[config.mk]
export PLATFORM = asap7
export DESIGN_NAME = aes_load_sequencer
export DESIGN_NICKNAME = d
export VERILOG_FILES = /design/src/rtl/aes_load_sequencer.sv
export SDC_FILE = /design/constraint.sdc
export NUM_CORES = 1
export LEC_CHECK = 0
export ABC_AREA = 1
export ABC_CLOCK_PERIOD_IN_PS = 1229
export BUFFER_PORTS_ARGS = -buffer_cell BUFx2_ASAP7_75t_R
export CORE_MARGIN = 0.5
export CORE_UTILIZATION = 59
export CORNER = TC
export CTS_BUF_LIST = BUFx8_ASAP7_75t_R
export CTS_CLUSTER_SIZE = 25
export DETAILED_ROUTE_END_ITERATION = 12
export GPL_TIMING_DRIVEN = 0
export PLACE_DENSITY_LB_ADDON = 0.15
export REMOVE_ABC_BUFFERS = 1
export SYNTH_ARGS = -nofsm -noshare
export SYNTH_HDL_FRONTEND = slang
export SYNTH_SLANG_ARGS = --single-unit
[constraint.sdc]
# times in ps, capacitances in fF
create_clock -name clk -period 1229 [get_ports clk]
set_input_delay 245.8 -clock clk [delete_from_list [all_inputs] [get_ports clk]]
set_output_delay 245.8 -clock clk [all_outputs]
set_load 1 [all_outputs]
[src/rtl/aes_load_sequencer.sv]
// ---------------------------------------------------------------------------
// aes_load_sequencer
//
// Request-side controller for aes_engine. A single valid/ready transfer hands
// over a 128-bit plaintext and key. The sequencer then streams them MSB byte
// first onto the engine's byte-wide din/cmd interface, issues START, waits for
// engine_done under a timeout, and returns a one-cycle completion pulse. When
// the requester asks for key reuse and the engine still holds a key, the key
// load is skipped.
//
// Parameters:
//   TIMEOUT_CYCLES - max cycles START is held waiting for eng_done (1..65535)
//
// Ports:
//   clk           in   single clock, rising edge
//   rst_          in   asynchronous, active-high reset
//   req_valid     in   request present
//   req_ready     out  sequencer can accept a request
//   req_pt        in   128-bit plaintext, [127:120] sent first
//   req_key       in   128-bit key, [127:120] sent first
//   req_reuse_key in   skip the key load if a key is already loaded
//   eng_din       out  byte to engine din
//   eng_cmd       out  engine cmd (00 IDLE, 01 SET_PT, 10 SET_KEY, 11 START)
//   eng_ready     in   engine interface_ready (sampled only while idle)
//   eng_done      in   engine engine_done (only observed while running)
//   resp_valid    out  one-cycle completion pulse
//   resp_timeout  out  qualifies resp_valid, high when the run timed out
//   busy          out  high in every state except IDLE
// ---------------------------------------------------------------------------
module aes_load_sequencer #(
    parameter int unsigned TIMEOUT_CYCLES = 64
) (
    input  logic         clk,
    input  logic         rst_,
    input  logic         req_valid,
    output logic         req_ready,
    input  logic [127:0] req_pt,
    input  logic [127:0] req_key,
    input  logic         req_reuse_key,
    output logic [7:0]   eng_din,
    output logic [1:0]   eng_cmd,
    input  logic         eng_ready,
    input  logic         eng_done,
    output logic         resp_valid,
    output logic         resp_timeout,
    output logic         busy
);

    typedef enum logic [2:0] {
        IDLE,
        LOAD_PT,
        GAP_PT,
        LOAD_KEY,
        GAP_KEY,
        RUN,
        FINISH
    } state_t;

    localparam logic [1:0] CMD_IDLE    = 2'b00;
    localparam logic [1:0] CMD_SET_PT  = 2'b01;
    localparam logic [1:0] CMD_SET_KEY = 2'b10;
    localparam logic [1:0] CMD_START   = 2'b11;

    localparam logic [15:0] RUN_LIMIT = TIMEOUT_CYCLES[15:0];

    state_t       state;
    logic [127:0] pt_sr;
    logic [127:0] key_sr;
    logic         reuse_q;
    logic         key_loaded;
    logic [3:0]   byte_cnt;
    logic [15:0]  run_cnt;

    // Single sequencer process. Every output is a register written alongside
    // the state, so the engine sees glitch-free cmd/din. The plaintext and key
    // are held in shift registers: the byte on top is always the next one to
    // send, which avoids a wide 16:1 byte multiplexer.
    //
    // In RUN, run_cnt counts START cycles already placed on the bus. eng_done
    // is only honoured once at least one START cycle has been driven, so the
    // engine always sees START before the sequencer can complete. eng_done is
    // checked before the timeout so a simultaneous done wins. A timeout drops
    // key_loaded because the engine's key state can no longer be trusted.
    always_ff @(posedge clk or posedge rst_) begin
        if (rst_) begin
            state        <= IDLE;
            pt_sr        <= '0;
            key_sr       <= '0;
            reuse_q      <= 1'b0;
            key_loaded   <= 1'b0;
            byte_cnt     <= '0;
            run_cnt      <= '0;
            req_ready    <= 1'b0;
            eng_din      <= 8'h00;
            eng_cmd      <= CMD_IDLE;
            resp_valid   <= 1'b0;
            resp_timeout <= 1'b0;
            busy         <= 1'b0;
        end else begin
            case (state)
                IDLE: begin
                    eng_cmd      <= CMD_IDLE;
                    eng_din      <= 8'h00;
                    resp_valid   <= 1'b0;
                    resp_timeout <= 1'b0;
                    if (req_valid && req_ready) begin
                        pt_sr     <= req_pt;
                        key_sr    <= req_key;
                        reuse_q   <= req_reuse_key;
                        byte_cnt  <= '0;
                        req_ready <= 1'b0;
                        busy      <= 1'b1;
                        state     <= LOAD_PT;
                    end else begin
                        req_ready <= eng_ready;
                    end
                end

                LOAD_PT: begin
                    eng_cmd  <= CMD_SET_PT;
                    eng_din  <= pt_sr[127:120];
                    pt_sr    <= {pt_sr[119:0], 8'h00};
                    byte_cnt <= byte_cnt + 4'd1;
                    if (byte_cnt == 4'd15) begin
                        state <= GAP_PT;
                    end
                end

                GAP_PT: begin
                    eng_cmd  <= CMD_IDLE;
                    eng_din  <= 8'h00;
                    byte_cnt <= '0;
                    run_cnt  <= '0;
                    if (reuse_q && key_loaded) begin
                        state <= RUN;
                    end else begin
                        state <= LOAD_KEY;
                    end
                end

                LOAD_KEY: begin
                    eng_cmd  <= CMD_SET_KEY;
                    eng_din  <= key_sr[127:120];
                    key_sr   <= {key_sr[119:0], 8'h00};
                    byte_cnt <= byte_cnt + 4'd1;
                    if (byte_cnt == 4'd15) begin
                        state <= GAP_KEY;
                    end
                end

                GAP_KEY: begin
                    eng_cmd    <= CMD_IDLE;
                    eng_din    <= 8'h00;
                    key_loaded <= 1'b1;
                    run_cnt    <= '0;
                    state      <= RUN;
                end

                RUN: begin
                    eng_din <= 8'h00;
                    if ((run_cnt != 16'd0) && eng_done) begin
                        eng_cmd      <= CMD_IDLE;
                        resp_valid   <= 1'b1;
                        resp_timeout <= 1'b0;
                        state        <= FINISH;
                    end else if (run_cnt >= RUN_LIMIT) begin
                        eng_cmd      <= CMD_IDLE;
                        resp_valid   <= 1'b1;
                        resp_timeout <= 1'b1;
                        key_loaded   <= 1'b0;
                        state        <= FINISH;
                    end else begin
                        eng_cmd <= CMD_START;
                        run_cnt <= run_cnt + 16'd1;
                    end
                end

                FINISH: begin
                    eng_cmd      <= CMD_IDLE;
                    eng_din      <= 8'h00;
                    resp_valid   <= 1'b0;
                    resp_timeout <= 1'b0;
                    busy         <= 1'b0;
                    req_ready    <= eng_ready;
                    state        <= IDLE;
                end

                default: begin
                    state <= IDLE;
                end
            endcase
        end
    end

endmodule

Yosys cells after proc, flatten, opt, wreduce, memory -nomap -nowiden
Index checks and enable logic that the tools add are counted.
{ "totals": {"regBits": 295, "latch_bits": 0, "mem_bits_rw": 0, "romBits": 0, "input_bits": 262, "output_inout_bits": 14, "word_cells": 90, "n_memories": 0} }
{ "classes": {"n_addsub": 2, "n_mul": 0, "div": 0, "n_lt_le_gt_ge": 1, "eq_ne": 14, "shifts": 0, "mux": 32, "n_bitwise": 0, "n_reduce_logical": 28} }
{ "ops": {"columns": ["cell", "n"], "rows": [
  ["$pmux 128 s2", 2],
  ["$mux 128", 2],
  ["$mux 16", 2],
  ["$pmux 16 s2", 1],
  ["$pmux 8 s3", 1],
  ["$mux 3", 6],
  ["$pmux 3 s6", 1],
  ["$add 16x1->16 const B", 1],
  ["$ge 16x7->1 const B", 1],
  ["$reduce_bool 16->1", 1],
  ["$ne 2x2->1 const B", 6],
  ["$pmux 4 s3", 1],
  ["$reduce_and 2->1", 6],
  ["$reduce_bool 2->1", 6],
  ["$pmux 1 s2", 5],
  ["$eq 3x3->1 const B", 3],
  ["$pmux 2 s4", 1],
  ["$mux 1", 7],
  ["$eq 3x2->1 const B", 2],
  ["$reduce_and 3->1", 2],
  ["$reduce_bool 3->1", 2],
  ["$reduce_or 2->1", 3],
  ["$reduce_or 5->1", 1],
  ["$add 4x1->4 const B", 1],
  ["other kinds (10)", 13]
]} }

Depth between registers and ports, before layout
Gate-level depths: netlist (run 1).
{ "logic_depth": {"depth_word": 4, "depth_mapped": 10, "depth_no_buf": 7} }

Least setup slack after synthesis (run 1)
No wires, ideal clock.
{ "synth_path": {"path_type": "input -> register", "start": "in req_valid", "end": "reg key_sr[24]", "setup_time_ps": 27.6, "arrival_ps": 399.0, "required_time_ps": 1201.4, "path_slack_ps": 802.4, "stages": 8, "path_cell_list": "AND3x1 -> BUFx3 -> NOR2x2 -> INVx4 -> BUFx12f -> BUFx12f -> NAND2x2 -> OAI21x1"} }
{ "synth_between": {"elab_chain_cells": 3} }
{ "synth_rtl": {"columns": ["item", "line", "text"], "rows": [
  ["from (decl)", "35", "input logic req_valid,"],
  ["$logic_and 1x1->1", "106", "if (req_valid && req_ready) begin"],
  ["$ne 2x2->1 (no line)", null, null],
  ["$reduce_and 2->1 (no line)", null, null],
  ["to (signal assigned)", "108", "key_sr <= req_key;"],
  ["to (signal assigned)", "144", "key_sr <= {key_sr[119:0], 8'h00};"],
  ["to (decl)", "68", "logic [127:0] key_sr;"]
]} }
Every way passes these cells.
A chain may end at the register's enable or synchronous reset.

Worst setup path after layout (run 1)
{ "layout_path": {"start": "reg state[0]", "end": "reg key_sr[19]"} }
{ "layout_between": {"elab_chain_cells": 3} }
{ "layout_rtl": {"columns": ["item", "line", "text"], "rows": [
  ["from (decl)", "66", "state_t state;"],
  ["from (signal assigned)", "86", "state <= IDLE;"],
  ["from (signal assigned)", "113", "state <= LOAD_PT;"],
  ["from (signal assigned)", "125", "state <= GAP_PT;"],
  ["$eq 3x2->1 or $logic_not 3->1 (tied branches)", "100", "case (state)"],
  ["$reduce_bool 2->1 (no line) or $ne 2x2->1 (tied branches)", null, null],
  ["$reduce_and 2->1 (no line)", null, null]
]} }
Several ways; a longest one is shown, not always the timed one.

==> results of run 1 <==
==> cell type report <==
cell class | instances | area, um2 | share of cell area (%)
clock buffer | 46 | 8.05 | 2.94
clock inverter | 15 | 0.729 | 0.266
inverter | 190 | 8.57 | 3.13
multi-input combinational | 864 | 95.1 | 34.7
sequential | 295 | 112 | 40.8
tap | 144 | 4.20 | 1.53
tie | 295 | 12.9 | 4.71
timing repair buffer | 323 | 32.4 | 11.8
==> metal layers <==
layer | vias to the layer above | GRT usage [%] | wire length (um)
M4 | 240 | 4.88 | 505
M3 | 887 | 22.2 | 1930
M5 | 6 | 5.94 | 308
M1 | 5630 | - | -
M2 | 8216 | 27.3 | 1390
M7 | - | 0 | 0
M6 | 0 | 0 | 0
==> sequential cells by signal, summed over array words and instances (netlist names) <==
| register | flops |
|---|---|
| key_sr | 128 |
| pt_sr | 128 |
| run_cnt | 16 |
| eng_din | 8 |
| byte_cnt | 4 |
| state | 3 |
| eng_cmd | 2 |
| busy | 1 |
| key_loaded | 1 |
| req_ready | 1 |
| resp_timeout | 1 |
| resp_valid | 1 |
| reuse_q | 1 |
==> stage by stage <==
stage / std cells / util (%) / instance area (um2) / TNS [ps]
floorplan: 1644 / - / 228 / -66116
global placement: 2063 / 66.6 / 253 / -161381
detailed placement: 2111 / 69.9 / 265 / 0
CTS: 2172 / 72.3 / 274 / 0
global route: 2172 / 72.3 / 274 / 0
finish: 2172 / 72.3 / 274 / 0
==> worst max-delay path: stages (launching register included) <==
cell and delay [ps]:
DFFASRHQNx1 90, NOR2x1 42, NAND2x2 54, BUFx16f 43
BUFx16f 29, INVx2 42, NOR2x2 61, INVx11 33
BUFx24 55, BUFx24 51, NAND2x1 44, OAI21x1 17
==> power by group through the flow <==
stage | Clock, mW | Combinational (mW) | Sequential, mW
floorplan | 0 | 0.652 | 0.525
global placement | 0 | 0.720 | 0.535
detailed placement | 0 | 0.711 | 0.534
CTS | 0.231 | 0.713 | 0.528
global route | 0.240 | 0.750 | 0.535
finish | 0.228 | 0.711 | 0.527
==> worst paths after layout <==
kind / start / to / slack (ps) / depth (start not counted)
max: state[0] / key_sr[19] / 569 / 11
min: pt_sr[2] / pt_sr[2] / 56 / 1
max reg2reg: state[0] / key_sr[19] / 569 / 11
min reg2reg: pt_sr[2] / pt_sr[2] / 56 / 1
max in group asynchronous: rst_ / pt_sr[66] / 849 / 6
min in group asynchronous: rst_ / key_sr[75] / 174 / 2
==> cell families (layout without fill, tap and decap cells) <==
group / Yosys count / in the layout / synth area share, %
buf+inv: 292 / 574 / 8.12
simple gates: 316 / 316 / 13.5
flops: 295 / 295 / 49.6
other cells: 1 / 295 / 0.0194
compound gates: 544 / 544 / 28.5
xor+xnor: 4 / 4 / 0.285
==> placed cells by master (no fill, tap or decap), drive strengths merged, types with 6 or more instances in the layout <==
cell type	Yosys	final
OAI22	8	8
AND2	18	18
INV	190	205
AO21	130	130
NAND2	130	130
AOI22	131	131
AO221	8	8
TIEHI	1	295
AND3	7	7
NOR2	148	148
OR3	6	6
DFFASRHQN	295	295
OAI21	247	247
BUF	102	369
AO22	9	9
==> flow_metrics.env, run 1 <==
export IMPL_num_rows=72
export IMPL_path_max_fanout=95
export IMPL_clock_skew_ps=5.69
export IMPL_post_synth_top_count_cell="DFFASRHQNx1"
export IMPL_post_drt_wl_per_cell_um=1.90
export IMPL_yosys_top_cells_count="DFFASRHQNx1 (295), OAI21x1 (247), INVx1 (184)"
export IMPL_overflow=0
export IMPL_p_switching_uw=620
export IMPL_status="completed"
export IMPL_synth_seq_area_share_pct=49.6
export IMPL_setup_violations=0
export IMPL_max_cap_viol_count=0
export IMPL_setup_slack_ps=569
export IMPL_area_growth_pct=21.6
export IMPL_min_period_ps=660
export IMPL_worst_ep_required_time_ps=1300
export IMPL_yosys_warnings=1
export IMPL_fmax_mhz=1510
export IMPL_clk_latency_ps=83
export IMPL_ctsHoldBuffers=0
export IMPL_vdd_drop_max_mv=2.08
export IMPL_n_fill_cell=1971
export IMPL_netlist_area_um2=225
export IMPL_leakagePower_nw=193
export IMPL_portBuffers=275
export IMPL_p_per_area_mw_per_mm2=5360
export IMPL_syn_inst=1452
export IMPL_die_y_um=20.5
export IMPL_hp_class="flop to flop"
export IMPL_drc=0
export IMPL_dr_pass1_iters=4
export IMPL_grt_pass1_vias=14500
export IMPL_cts_sink_count=295
export IMPL_coreArea_um2=379
export IMPL_routed_wl_um=4130
export IMPL_post_place_ws_ps=556
export IMPL_clock_path_buffers=3
export IMPL_grt_total_usage_pct=12.1
export IMPL_criticalPathCategory="flop to flop"
export IMPL_viasPerCell=6.90
export IMPL_syn_area_per_cell_um2=0.155
export IMPL_fin_nets=2268
export IMPL_worstMarginPinSlew_ps=180
export IMPL_drive_gt1_share_pct=22.3
export IMPL_io_pins=276
export IMPL_cts_htree_levels=2
export IMPL_dieArea_um2=422
export IMPL_synth_cell_type_count=35
export IMPL_power_switching_share_pct=42.3
export IMPL_clk_pin_slew_ps=15
export IMPL_grt_pass1_wl_um=6830
export IMPL_cp_arrival_ps=732
export IMPL_ctsRootBufferMaster="BUFx8"
export IMPL_hold_viol=0
export IMPL_place_detailed_hpwl_um=3140
export IMPL_fin_crit_sh_pct=53.7
export IMPL_n_antenna_cell=0
export IMPL_synthFlopType="DFFASRHQNx1"
export IMPL_synth_top_cell_area_share_pct=49.6
export IMPL_pwr_share_seq_pct=35.9
export IMPL_hold_ws_ps=55.6
export IMPL_initial_core_util_pct=59.4
export IMPL_dr_first_iter_drc_count=293
export IMPL_cts_tree="built"
export IMPL_synth_top_cell_by_area="DFFASRHQNx1"
export IMPL_combPwrFrac_pct=48.5
export IMPL_synthTopCellsByArea="DFFASRHQNx1 (50%), OAI21x1 (13%), AOI22x1 (8.5%)"
export IMPL_cp_start_kind="flop"
export IMPL_ys_ff_latch=295
export IMPL_cts_buffers=37
export IMPL_internal_power_uw=846
export IMPL_rsz0062_at_grt="no"
export IMPL_power_share_clock_pct=15.6
export IMPL_dieWidth_um=20.5
export IMPL_vias=15000
export IMPL_relSlewSlack_pct=43.8
export IMPL_grt_max_degree=96
export IMPL_antenna_left=0
export IMPL_cts_resized=0
export IMPL_end_kind="flop"
export IMPL_total_power_mw=1.47
export IMPL_async_flop_share_pct=100
export IMPL_final_max_slew_viol_count=0
export IMPL_gp_congestion=0.535
export IMPL_cts_setup_buffers=0
(Power assumes the default switching activity.)
==> run 2, diff against run 1 <==
Settings changed: ABC_AREA 1 to 0, ABC_CLOCK_PERIOD_IN_PS 1229 to 577, CORE_UTILIZATION 59 to 53.
Clock period 1229 ps to 577 ps, I/O delays scaled along.
==> flow_metrics.env, run 2 <==
export IMPL_status="completed"
export IMPL_fmax_mhz=1800
export IMPL_grt_max_degree=53
export IMPL_cts_buffers=37
export IMPL_final_cells=2040
export IMPL_ys_ff_latch=295
export IMPL_reg_largest_list="key_sr x128, pt_sr x128, run_cnt x16"
export IMPL_hp_class="input pin to asynchronous set/reset pin"
export IMPL_overflow=0
export IMPL_crit_slowest_cell="DFFASRHQNx1"
export IMPL_wl_m3_um=1910
export IMPL_place_detailed_hpwl_um=3010
export IMPL_post_drt_wl_per_cell_um=2.08
export IMPL_cts_tree="built"
export IMPL_m4_length_um=528
export IMPL_gp_congestion=0.543
export IMPL_syn_inst=1322
export IMPL_cp_slowest_stage_delay_ps=116
export IMPL_total_power_mw=2.94
export IMPL_fin_util_pct=65.3
export IMPL_worst_r2r_endpoint="pt_sr[21]"
export IMPL_synthFlopType="DFFASRHQNx1"
export IMPL_ctsHoldBuffers=0
export IMPL_place_inst=1977
export IMPL_p_per_area_mw_per_mm2=11300
export IMPL_area_growth_pct=22.5
export IMPL_reg2reg_slack_ps=21
export IMPL_n_antenna_cell=0
export IMPL_dieWidth_um=21.0
export IMPL_relSlewSlack_pct=36.1
export IMPL_syn_area_per_cell_um2=0.161
export IMPL_path_max_fanout=35
export IMPL_fin_crit_sh_pct=96.3
export IMPL_worst_ep_required_time_ps=652
export IMPL_viasPerCell=7.33
export IMPL_criticalPathCategory="flop to flop"
export IMPL_ctsRootBufferMaster="BUFx8"
export IMPL_final_max_slew_viol_count=0
export IMPL_setup_violations=0
export IMPL_dpl_cell_area_um2=252
export IMPL_n_fill_cell=2177
export IMPL_num_rows=74
export IMPL_die_y_um=21.0
export IMPL_min_period_ps=556
export IMPL_pwr_share_seq_pct=38.9
export IMPL_async_flop_share_pct=100
export IMPL_max_cap_viol_count=0
export IMPL_grt_pass1_wl_um=6750
export IMPL_p_switching_mw=1.06
export IMPL_internal_power_mw=1.88
export IMPL_cp_start_kind="flop"
export IMPL_combPwrFrac_pct=44.9
export IMPL_yosys_top_cells_count="DFFASRHQNx1 (295), NOR2x1 (145), INVx1 (144)"
export IMPL_dieArea_um2=443
export IMPL_cts_sink_count=295
export IMPL_portBuffers=275
export IMPL_end_kind="flop"
export IMPL_rsz0062_at_grt="no"
export IMPL_clock_path_buffers=3
export IMPL_initial_core_util_pct=53.3
export IMPL_timing_rr_start="state[2]"
export IMPL_cp_arrival_ps=630
export IMPL_netlist_area_um2=213
export IMPL_grt_pass1_vias=13800
export IMPL_vdd_drop_max_mv=3.77
export IMPL_synthTopCellsByArea="DFFASRHQNx1 (53%), AO221x1 (8.3%), OA211x2 (7.2%)"
export IMPL_clk_pin_slew_ps=16
export IMPL_fin_nets=2132
export IMPL_dr_pass1_iters=6
export IMPL_post_synth_top_count_cell="DFFASRHQNx1"
export IMPL_power_share_clock_pct=16.2
export IMPL_synth_seq_area_share_pct=52.5
export IMPL_crit_path_frequent_cell="BUFx16f"
export IMPL_drc=0
export IMPL_grt_total_usage_pct=11.6
export IMPL_drive_gt1_share_pct=29.3
export IMPL_cp_cell_sequence="AND5x2 > BUFx16f > OR2x2 > BUFx16f > BUFx12 > BUFx16f > BUFx16f > BUFx16f > NOR2x1 > AO221x1"
export IMPL_final_area_um2=261
export IMPL_yosys_warnings=1
export IMPL_clock_skew_ps=5.86
export IMPL_wl_m2_um=1490
export IMPL_hold_viol=0
export IMPL_cts_htree_levels=2
export IMPL_io_pins=276
export IMPL_synth_top_cell_area_share_pct=52.5
export IMPL_clk_latency_ps=83
export IMPL_synth_cell_type_count=32
export IMPL_routed_wl_um=4230
export IMPL_final_cell_mix="DFFASRHQNx1 (295), TIEHIx1 (295), BUFx2 (275)"
export IMPL_reg2regPathDepth=10
export IMPL_vias=15000
export IMPL_leakagePower_nw=177
export IMPL_coreArea_um2=399
export IMPL_worstMarginPinSlew_ps=204
export IMPL_antenna_left=0
export IMPL_dr_first_iter_drc_count=589
export IMPL_power_switching_share_pct=36.1
export IMPL_synth_top_cell_by_area="DFFASRHQNx1"
[run 2: cell count changes after synthesis, moves of 36 or more]
cell     change
OAI21x1    -234
OA211x2    +130
NAND2x1     +49
AO21x1     -114
AOI22x1    -130
BUFx2       +36
AO221x1    +113
INVx1       -40
AOI21x1    +119
NAND2x2     -41
[run 2: worst max path at each step]
stage	start	endpoint	depth (start not counted)
2_1_floorplan	state[0]	pt_sr[100]	4
3_3_place_gp	state[0]	pt_sr[22]	4
3_5_place_dp	state[0]	pt_sr[27]	11
4_1_cts	state[1]	pt_sr[21]	10
5_1_grt	state[2]	pt_sr[13]	10
6_report	state[2]	pt_sr[21]	10
[run 2: cell families (layout without fill, tap and decap cells)]
| family | Yosys count | in the layout | share of synthesized area (%) |
|---|---|---|---|
| flops | 295 | 295 | 52.5 |
| buf+inv | 257 | 533 | 7.91 |
| simple gates | 325 | 325 | 13.5 |
| xor+xnor | 1 | 1 | 0.0753 |
| other cells | 1 | 295 | 0.0205 |
| compound gates | 443 | 443 | 25.9 |
[run 2: timing repair]
| item | 4_1_cts | 5_1_grt |
|---|---|---|
| gates resized for setup | 0 | 1 |
| endpoints found under the setup margin | 40 | 20 |
| setup buffers | 1 | 1 |
[run 2: worst max-delay path: cells and delay by family, from the launching register on]
kind | cells | cell delay [ps]
AOI/OAI and AO/OA | 1 | 32
and+or+nand+nor | 3 | 161
buffers and inverters | 6 | 195
DFF | 1 | 116
[run 2: metrics by stage]
step	setup slack, ps	hold WS, ps	setup TNS (ps)
2_1_floorplan	-556	55.1	-200955
3_3_place_gp	-790	55.5	-320072
5_1_grt	15.9	42.0	0
6_report	21.2	48.5	0
3_5_place_dp	-43.2	56.3	-1043
4_1_cts	2.48	44.7	0
[run 2: layout make-up]
type	instances	area [um2]	area share, %
Clock buffer	44	7.70	2.95
Clock inverter	17	0.846	0.324
Inverter	146	6.49	2.49
Multi-Input combinational cell	769	84.2	32.3
Sequential cell	295	112	42.9
Tap cell	148	4.32	1.66
Tie cell	295	12.9	4.95
Timing Repair Buffer	326	32.5	12.5
[run 2: metal layers]
metal / vias to the layer above / GRT usage [%] / share of wire [%]
M1: 5403 / - / -
M2: 8224 / 28.0 / 35
M3: 1084 / 20.9 / 45
M4: 241 / 4.37 / 12
M5: 4 / 5.10 / 7.2
M6: 2 / 0 / 0
M7: - / 0 / 0.071
[run 2: power by group through the flow]
stage	clock network, mW	registers, mW	logic [mW]
floorplan	0	1.14	1.03
global placement	0	1.16	1.15
detailed placement	0	1.17	1.31
CTS	0.483	1.15	1.32
global route	0.505	1.16	1.39
finish	0.476	1.15	1.32
==> run 3, diff against run 2 <==
Settings changed: CORE_UTILIZATION 53 to 36, MAX_ROUTING_LAYER set to M5.
==> flow_metrics.env, run 3 (synthesis gave the netlist of run 2 again) <==
export IMPL_routed_wl_um=4610
export IMPL_fmax_mhz=1820
export IMPL_die_y_um=25.3
export IMPL_relSlewSlack_pct=36.6
export IMPL_vias=14600
export IMPL_min_period_ps=551
export IMPL_wl_m3_um=2000
export IMPL_area_growth_pct=23.2
export IMPL_fin_setup_tns_ps=0
export IMPL_antenna_left=0
export IMPL_initial_core_util_pct=36.5
export IMPL_n_fill_cell=2910
export IMPL_wl_m2_um=1810
export IMPL_rsz0062_at_grt="no"
export IMPL_crit_slowest_cell="DFFASRHQNx1"
export IMPL_clock_skew_ps=6.26
export IMPL_ctsHoldBuffers=0
export IMPL_path_buf_inv=6
export IMPL_reg_largest_list="key_sr x128, pt_sr x128, run_cnt x16"
export IMPL_dr_first_iter_drc_count=663
export IMPL_drc=0
export IMPL_max_cap_viol_count=0
export IMPL_cts_htree_levels=2
export IMPL_cp_start_kind="flop"
export IMPL_grt_pass1_vias=13800
export IMPL_coreArea_um2=583
export IMPL_grt_pass1_wl_um=7270
export IMPL_fin_crit_sh_pct=95.5
export IMPL_fin_nets=2134
export IMPL_crit_family="buffers and inverters"
export IMPL_dieArea_um2=641
export IMPL_dr_pass1_iters=4
export IMPL_grt_total_usage_pct=11.3
export IMPL_clk_latency_ps=85
export IMPL_cts_buffers=40
export IMPL_p_per_area_mw_per_mm2=11400
export IMPL_m4_length_um=457
export IMPL_gp_congestion=0.577
export IMPL_vdd_drop_max_mv=2.69
export IMPL_final_max_slew_viol_count=0
export IMPL_dpl_cell_area_um2=252
export IMPL_final_cell_mix="DFFASRHQNx1 (295), TIEHIx1 (295), BUFx2 (275)"
export IMPL_end_kind="flop"
export IMPL_grt_max_degree=60
export IMPL_io_pins=276
export IMPL_cp_arrival_ps=628
export IMPL_place_detailed_hpwl_um=3220
export IMPL_criticalPathCategory="flop to flop"
export IMPL_hp_class="input pin to asynchronous set/reset pin"
export IMPL_hold_ws_ps=48.4
export IMPL_ctsRootBufferMaster="BUFx8"
export IMPL_portBuffers=275
export IMPL_status="completed"
export IMPL_final_cells=2074
export IMPL_leakagePower_nw=178
export IMPL_cp_cell_sequence="INVx2 > AND3x1 > BUFx6f > OR2x2 > BUFx12f > BUFx12f > BUFx16f > BUFx16f > NOR2x1 > AO221x1"
export IMPL_viasPerCell=7.05
export IMPL_hold_viol=0
export IMPL_overflow=0
export IMPL_n_antenna_cell=0
export IMPL_clk_pin_slew_ps=15
export IMPL_num_rows=89
export IMPL_worst_ep_required_time_ps=654
export IMPL_clock_path_buffers=3
export IMPL_final_area_um2=262
export IMPL_place_inst=2006
export IMPL_worstMarginPinSlew_ps=203
export IMPL_path_max_fanout=24
export IMPL_drive_gt1_share_pct=29.6
export IMPL_cp_slowest_stage_delay_ps=108
export IMPL_cts_tree="built"
export IMPL_post_drt_wl_per_cell_um=2.22
export IMPL_cts_sink_count=295
export IMPL_setup_violations=0
export IMPL_dieWidth_um=25.3
## run 3: changes by cell type in the layout (fill, tap and decap cells not counted)
cell,change
INVx1,-2
BUFx12,-1
INVx3,+1
INVx5,-1
BUFx12f,+2
BUFx8,+6
INVx4,+1
BUFx16f,-2
## run 3: what timing repair did
item | in CTS | in global routing
endpoints found under the hold margin | 0 | 0
setup endpoints to repair | 62 | 37
pin swaps | 0 | 0
gates resized for setup | 0 | 1
setup buffers | 1 | 1
## run 3: report_power, final
group	switching [mW]	internal, mW	leakage [nW]	total (mW)
Sequential	0.197	0.950	50.7	1.15
Combinational	0.651	0.667	114	1.32
Clock	0.221	0.298	12.6	0.519
## run 3: layout make-up
| type | instances | area (um2) | share of cell area [%] |
|---|---|---|---|
| Sequential cell | 295 | 112 | 42.6 |
| Multi-Input combinational cell | 769 | 84.2 | 32.1 |
| Timing Repair Buffer | 325 | 32.2 | 12.3 |
| Tie cell | 295 | 12.9 | 4.92 |
| Clock buffer | 50 | 8.75 | 3.33 |
| Inverter | 146 | 6.49 | 2.47 |
| Tap cell | 178 | 5.19 | 1.98 |
| Clock inverter | 16 | 0.816 | 0.311 |
## run 3: worst paths after layout
kind	from	to	slack, ps	cells past startpoint
worst max-delay path	state[0]	pt_sr[29]	26	10
worst min-delay path	rst_	pt_sr[13]	48	2
worst max register to register	state[0]	pt_sr[29]	26	10
worst min register to register	key_sr[99]	key_sr[107]	53	1
max in group asynchronous	rst_	key_sr[24]	331	5
min in group clk	key_sr[99]	key_sr[107]	53	1
## run 3: routing by layer
layer | track usage, % | vias up | part of all wire, %
M7 | - | - | 0
M6 | - | 0 | 0
M5 | 4.16 | 0 | 7.5
M4 | 3.70 | 236 | 9.9
M3 | 15.1 | 743 | 43
M2 | 20.4 | 8225 | 39
M1 | - | 5409 | -
## run 3: per-stage QoR
step | total power, mW | utilization [%] | worst slack [ps]
4_1_cts | 3.01 | 45.0 | 9.93
5_1_grt | 3.11 | 45.0 | 7.42
2_1_floorplan | 2.17 | - | -556
3_5_place_dp | 2.48 | 43.3 | -56.3
3_3_place_gp | 2.31 | 41.3 | -829
6_report | 2.98 | 45.0 | 26.1
